<file path="config.mk">
export PLATFORM = ihp-sg13g2
export DESIGN_NAME = dmem_arbiter
export DESIGN_NICKNAME = d
export VERILOG_FILES = /design/src/rtl/dmem_arbiter_pkg.sv /design/src/rtl/rr_arbiter2.sv /design/src/rtl/dmem_arbiter.sv
export SDC_FILE = /design/constraint.sdc
export NUM_CORES = 1
export LEC_CHECK = 0
export BUFFER_PORTS_ARGS = -buffer_cell sg13g2_buf_2
export CAP_MARGIN = 10
export CORE_UTILIZATION = 46
export CTS_CLUSTER_DIAMETER = 60
export DETAILED_ROUTE_END_ITERATION = 8
export HOLD_SLACK_MARGIN = 0.06
export PLACE_DENSITY = 0.83
export REMOVE_ABC_BUFFERS = 1
export SETUP_SLACK_MARGIN = 0.05
export SYNTH_ARGS = -nofsm -noshare
export SYNTH_HDL_FRONTEND = slang
export SYNTH_SLANG_ARGS = --single-unit
</file>
<file path="constraint.sdc">
create_clock -name clk -period 1.1 [get_ports clk]
set_input_delay 0.165 -clock clk [delete_from_list [all_inputs] [get_ports clk]]
set_output_delay 0.165 -clock clk [all_outputs]
set_load 0.005 [all_outputs]
</file>
<file path="src/rtl/dmem_arbiter_pkg.sv">
// Shared widths, memory op codes and arbiter state encoding for the
// data-memory arbiter slice.
package dmem_arbiter_pkg;

   localparam int ADDR_WIDTH  = 32;
   localparam int DATA_WIDTH  = 32;
   localparam int MEM_OP_BITS = 2;

   localparam logic [MEM_OP_BITS-1:0] MEM_OP_NOP   = 2'd0;
   localparam logic [MEM_OP_BITS-1:0] MEM_OP_READ  = 2'd1;
   localparam logic [MEM_OP_BITS-1:0] MEM_OP_WRITE = 2'd2;

   typedef enum logic [1:0] {
      ARB_ST_IDLE   = 2'd0,
      ARB_ST_ACCESS = 2'd1,
      ARB_ST_RESP   = 2'd2
   } arb_state_t;

endpackage

</file>
<file path="src/rtl/rr_arbiter2.sv">
// Two-way round-robin picker: a lone requester always wins, on contention
// rr_ptr decides and afterwards points at the loser.
module rr_arbiter2 (
   input  logic       clk,
   input  logic       reset_n,
   input  logic [1:0] req,
   input  logic       advance,
   output logic [1:0] grant,
   output logic       grant_idx
);

   logic rr_ptr;

   always_comb begin
      grant_idx = rr_ptr;
      if (req == 2'b01) begin
         grant_idx = 1'b0;
      end else if (req == 2'b10) begin
         grant_idx = 1'b1;
      end
      grant = '0;
      if (|req) begin
         grant[grant_idx] = 1'b1;
      end
   end

   always_ff @(posedge clk or negedge reset_n) begin
      if (!reset_n) begin
         rr_ptr <= 1'b0;
      end else if (advance && |req) begin
         rr_ptr <= ~grant_idx;
      end
   end

endmodule

</file>
<file path="src/rtl/dmem_arbiter.sv">
// Arbitrates the core LSU (port 0) and DMA (port 1) onto one data-memory
// port: accept, one ACCESS cycle, one RESP cycle that can accept the next.
module dmem_arbiter
   import dmem_arbiter_pkg::*;
#(
   parameter int ADDR_W = ADDR_WIDTH,
   parameter int DATA_W = DATA_WIDTH,
   parameter int OP_W   = MEM_OP_BITS
) (
   input  logic                clk,
   input  logic                reset_n,
   input  logic [1:0]          req_valid,
   output logic [1:0]          req_ready,
   input  logic [2*OP_W-1:0]   req_op,
   input  logic [2*ADDR_W-1:0] req_addr,
   input  logic [2*DATA_W-1:0] req_wdata,
   output logic [1:0]          rsp_valid,
   output logic [DATA_W-1:0]   rsp_rdata,
   output logic                rsp_err,
   output logic [ADDR_W-1:0]   mem_addr,
   output logic [DATA_W-1:0]   mem_wdata,
   output logic [OP_W-1:0]     mem_op,
   input  logic [DATA_W-1:0]   mem_rdata
);

   localparam logic [OP_W-1:0] OP_NOP   = OP_W'(MEM_OP_NOP);
   localparam logic [OP_W-1:0] OP_READ  = OP_W'(MEM_OP_READ);
   localparam logic [OP_W-1:0] OP_WRITE = OP_W'(MEM_OP_WRITE);

   arb_state_t      state, state_nxt;
   logic [1:0]      rr_grant;
   logic            rr_idx;
   logic            arb_open;
   logic            accept;
   logic            win;
   logic [OP_W-1:0] lat_op;
   logic            lat_read, lat_write;

   // Gating with reset_n keeps req_ready low while reset is held.
   assign arb_open  = reset_n && (state != ARB_ST_ACCESS);
   assign lat_read  = (lat_op == OP_READ);
   assign lat_write = (lat_op == OP_WRITE);

   rr_arbiter2 u_rr (
      .clk       (clk),
      .reset_n   (reset_n),
      .req       (req_valid),
      .advance   (arb_open),
      .grant     (rr_grant),
      .grant_idx (rr_idx)
   );

   always_comb begin
      req_ready = arb_open ? rr_grant : '0;
      accept    = |req_ready;
      state_nxt = state;
      mem_op    = OP_NOP;
      rsp_valid = '0;
      case (state)
         ARB_ST_IDLE: begin
            if (accept) state_nxt = ARB_ST_ACCESS;
         end
         ARB_ST_ACCESS: begin
            state_nxt = ARB_ST_RESP;
            if (lat_read || lat_write) mem_op = lat_op;
         end
         ARB_ST_RESP: begin
            rsp_valid[win] = 1'b1;
            state_nxt      = accept ? ARB_ST_ACCESS : ARB_ST_IDLE;
         end
         default: state_nxt = ARB_ST_IDLE;
      endcase
   end

   always_ff @(posedge clk or negedge reset_n) begin
      if (!reset_n) begin
         state <= ARB_ST_IDLE;
      end else begin
         state <= state_nxt;
      end
   end

   // mem_addr/mem_wdata are the request latch itself, so they hold between accesses.
   always_ff @(posedge clk or negedge reset_n) begin
      if (!reset_n) begin
         win       <= 1'b0;
         lat_op    <= OP_NOP;
         mem_addr  <= '0;
         mem_wdata <= '0;
      end else if (accept) begin
         win       <= rr_idx;
         lat_op    <= rr_idx ? req_op[2*OP_W-1:OP_W]       : req_op[OP_W-1:0];
         mem_addr  <= rr_idx ? req_addr[2*ADDR_W-1:ADDR_W] : req_addr[ADDR_W-1:0];
         mem_wdata <= rr_idx ? req_wdata[2*DATA_W-1:DATA_W] : req_wdata[DATA_W-1:0];
      end
   end

   always_ff @(posedge clk or negedge reset_n) begin
      if (!reset_n) begin
         rsp_rdata <= '0;
         rsp_err   <= 1'b0;
      end else if (state == ARB_ST_ACCESS) begin
         rsp_rdata <= lat_read ? mem_rdata : '0;
         rsp_err   <= !(lat_read || lat_write);
      end
   end

endmodule

</file>
==> impl_metrics.csv <==
group,metric,value,unit
sta,hold_viol,0,
placed_design,port_buffers,270,
finish,num_antenna_cells,0,
clocking,htreeDepth,4,
sta,rsz0062_at_grt,"yes",
yosys,synth_top_area_cell,"dfrbpq_1",
sta,final-setup-viol-count,51,
sta,fmax,795,MHz
run,maxCapViolations,0,
detailed_routing,wl_per_cell,37.4,um
finish,drive_above_1_share,37.2,%
detailed_routing,vias,6058,
clocking,cts_buffers,17,
placed_design,place_area,10500,sq um
sta,fin_crit,1.26,ns
floorplan,num_rows,34,
finish,post-route-util,87.1,%
clocking,cts-root-buf,"buf_4",
power_and_ir_drop,leakage,334,nW
global_route,gr-total-overflow,0,
setup_path,cp_slowest_cell,"dfrbpq_1",
placed_design,place_congestion,0.611,
detailed_routing,viasPerCell,6.47,
setup_path,cp-start-kind,"flop",
status,violations,"max-fanout violations, negative setup slack",
detailed_routing,routed_wl,35000,um
sta,tightestPinTransition,0.240,ns
setup_path,setup.worst_path.end_class,"output pin",
clocking,clk_path_buf_depth,2,
detailed_routing,drc_errors,0,
setup_path,crit_required,0.94,ns
sta,setup_slack,-0.158,ns
setup_path,critPathMaxFanout,7,
clocking,tritoncts,"done",
floorplan,core-area,16700,sq um
sta,clock_skew,0.00391,ns
setup_path,critical_path.most_common_cell,"buf_2",
sta,drv_fanout,1,
floorplan,die_w,166,um
clocking,clkSinkCount,103,
finish,area_delta_synth_final,85.7,%
power_and_ir_drop,powerDensity,724,nW/um^2
yosys,ys_ff_latch,103,
global_route,grt_pass1_wl,44600,um
yosys,ys_seq_area_share,64.4,%
yosys,yosysWarnings,1,
yosys,synth_cell_type_count,20,
floorplan,dieArea,27400,sq um
sta,maxSlewViolCount,0,
sta,whs,0.0877,ns
clocking,clk_pin_slew_worst_paths,0.04,ns
placed_design,dp_hpwl,18100,um
yosys,synth_area,7840,sq um
finish,finalInstanceArea,14600,sq um
yosys,synthDominantCellAreaShare,64.4,%
clocking,clock_latency,0.34,ns
floorplan,dieHeight,166,um
floorplan,initial_core_util,46.9,%
detailed_routing,ant_nets,0,
global_route,grt_start_max_net_pins,17,
detailed_routing,drtPass1Iterations,5,
yosys,synth.area.top_cells,"dfrbpq_1 (64%), a22oi_1 (14%), nand2_1 (12%)",
yosys,synthCells,419,
worst_hold_path,hp-class,"input pin to flop",
setup_path,crit_type,"flop to output pin",
floorplan,num_tap_cells,0,
setup_path,cp.arrival,1.09,ns
floorplan,ios,271,
power_and_ir_drop,ir_drop,17100,uV
detailed_routing,detail_route.iter0.violations,553,
global_route,grtUsageTotal,15.2,%
sta,finalCritPeriodShare,114,%
yosys,syn_avg_cell_area,18.7,sq um
sta,relSlewSlack,90.4,%
setup_path,slowest_delay,0.23,ns
global_route,grt_pass1_vias,5547,
status,run_status,"complete, but fails checks",
setup_path,path_cells,"nand2b_2, buf_4, nor3_2, buf_2, buf_2",
global_route,antenna_found_initial,0,
finish,fin_nets,1098,
-- flip-flops by register name (all words and copies together), names as in the netlist --
name         flops
mem_addr        32
mem_wdata       32
rsp_rdata       32
lat_op           2
state            2
rsp_err          1
u_rr.rr_ptr      1
win              1
-- through the flow --
| step | worst slack, ns | cells | power [W] | setup TNS (ns) |
|---|---|---|---|---|
| floorplan | -0.999 | 388 | 0.00663 | -80.62 |
| global placement | 0.0431 | 730 | 0.00762 | 0 |
| detailed placement | -0.00609 | 730 | 0.00769 | -0.0387 |
| CTS | -0.112 | 918 | 0.0101 | -0.628 |
| global route | -0.208 | 937 | 0.0108 | -5.05 |
| finish | -0.158 | 937 | 0.0105 | -2.10 |
-- power by group --
part	internal (W)	total (W)	switching [W]
Sequential	0.00594	0.00621	0.000278
Clock	0.00112	0.00207	0.000945
Combinational	0.00125	0.00225	0.000996
Total	0.00831	0.0105	0.00222
-- layer usage --
metal	vias up	track usage (%)	routed length, um
Metal4	4	3.07	4700
Metal5	-	0	28
Metal3	565	20.4	13500
Metal2	2931	40.0	16800
Metal1	2558	-	-
-- layout make-up --
type,count,area [sq um]
Clock inverter,9,49.0
Sequential cell,103,5050
Timing Repair Buffer,523,6640
Multi-Input combinational cell,248,2220
Inverter,37,201
Clock buffer,17,392
Fill cell,431,2160
-- repair_timing --
action	CTS	global route
hold buffers	154	7
hold endpoints to repair	96	7
pin swaps	5	40
setup buffers	8	11
gates resized for setup	41	60
endpoints found under the setup margin	45	97
-- path summary, 6_finish.rpt --
| path | start | endpoint | slack, ns | cells past startpoint |
|---|---|---|---|---|
| max | state[0]$_DFFE_PN0P_ | mem_op[0] | -0.16 | 5 |
| min | req_op[3] | lat_op[1]$_DFFE_PN0P_ | 0.09 | 3 |
| max reg2reg | state[0]$_DFFE_PN0P_ | rsp_rdata[9]$_DFFE_PN0P_ | -0.09 | 8 |
| min reg2reg | mem_addr[20]$_DFFE_PN0P_ | mem_addr[20]$_DFFE_PN0P_ | 0.29 | 2 |
| max in group asynchronous | reset_n | rsp_rdata[1]$_DFFE_PN0P_ | 0.29 | 4 |
| min in group asynchronous | reset_n | state[1]$_DFFE_PN0P_ | 0.22 | 2 |
-- placed cells by master, fill, tap and decap left out --
cell             n
a21oi_1          2
a22oi_1         98
and2_1           1
and3_1           1
and4_2           2
buf_1           35
buf_16          12
buf_2          284
buf_4           11
buf_8           37
dfrbpq_1       102
dfrbpq_2         1
dlygate4sd3_1  161
inv_1           46
nand2_1        134
nand2b_1         1
nand2b_2         1
nand3_1          1
nor2b_1          1
nor3_1           2
nor3_2           1
o21ai_1          1
or2_1            1
xor2_1           1
-- logic make-up (layout without fill, tap and decap cells) --
kind of cell | count (synthesis) | in the layout | synth area share, %
simple gates | 146 | 146 | 14.2
flops | 103 | 103 | 64.4
compound gates | 101 | 101 | 13.9
buf+inv | 68 | 586 | 7.34
xor+xnor | 1 | 1 | 0.185
-- synthesized netlist by cell type --
master,count
buf_1,5
inv_1,37
a21oi_1,2
nand2_1,134
and4_1,2
nor3_2,1
buf_8,7
nor2b_1,1
o21ai_1,1
a22oi_1,98
nand3_1,1
nand2b_2,1
and3_1,1
dfrbpq_1,103
xor2_1,1
or2_1,1
nor3_1,2
and2_1,1
nand2b_1,1
buf_2,19
-- critical path, delay by kind of cell (launching register included) --
| family | cells | cell delay (ns) |
|---|---|---|
| buffers and inverters | 3 | 0.31 |
| and+or+nand+nor | 2 | 0.21 |
| DFF | 1 | 0.23 |
(Power assumes the default switching activity.)
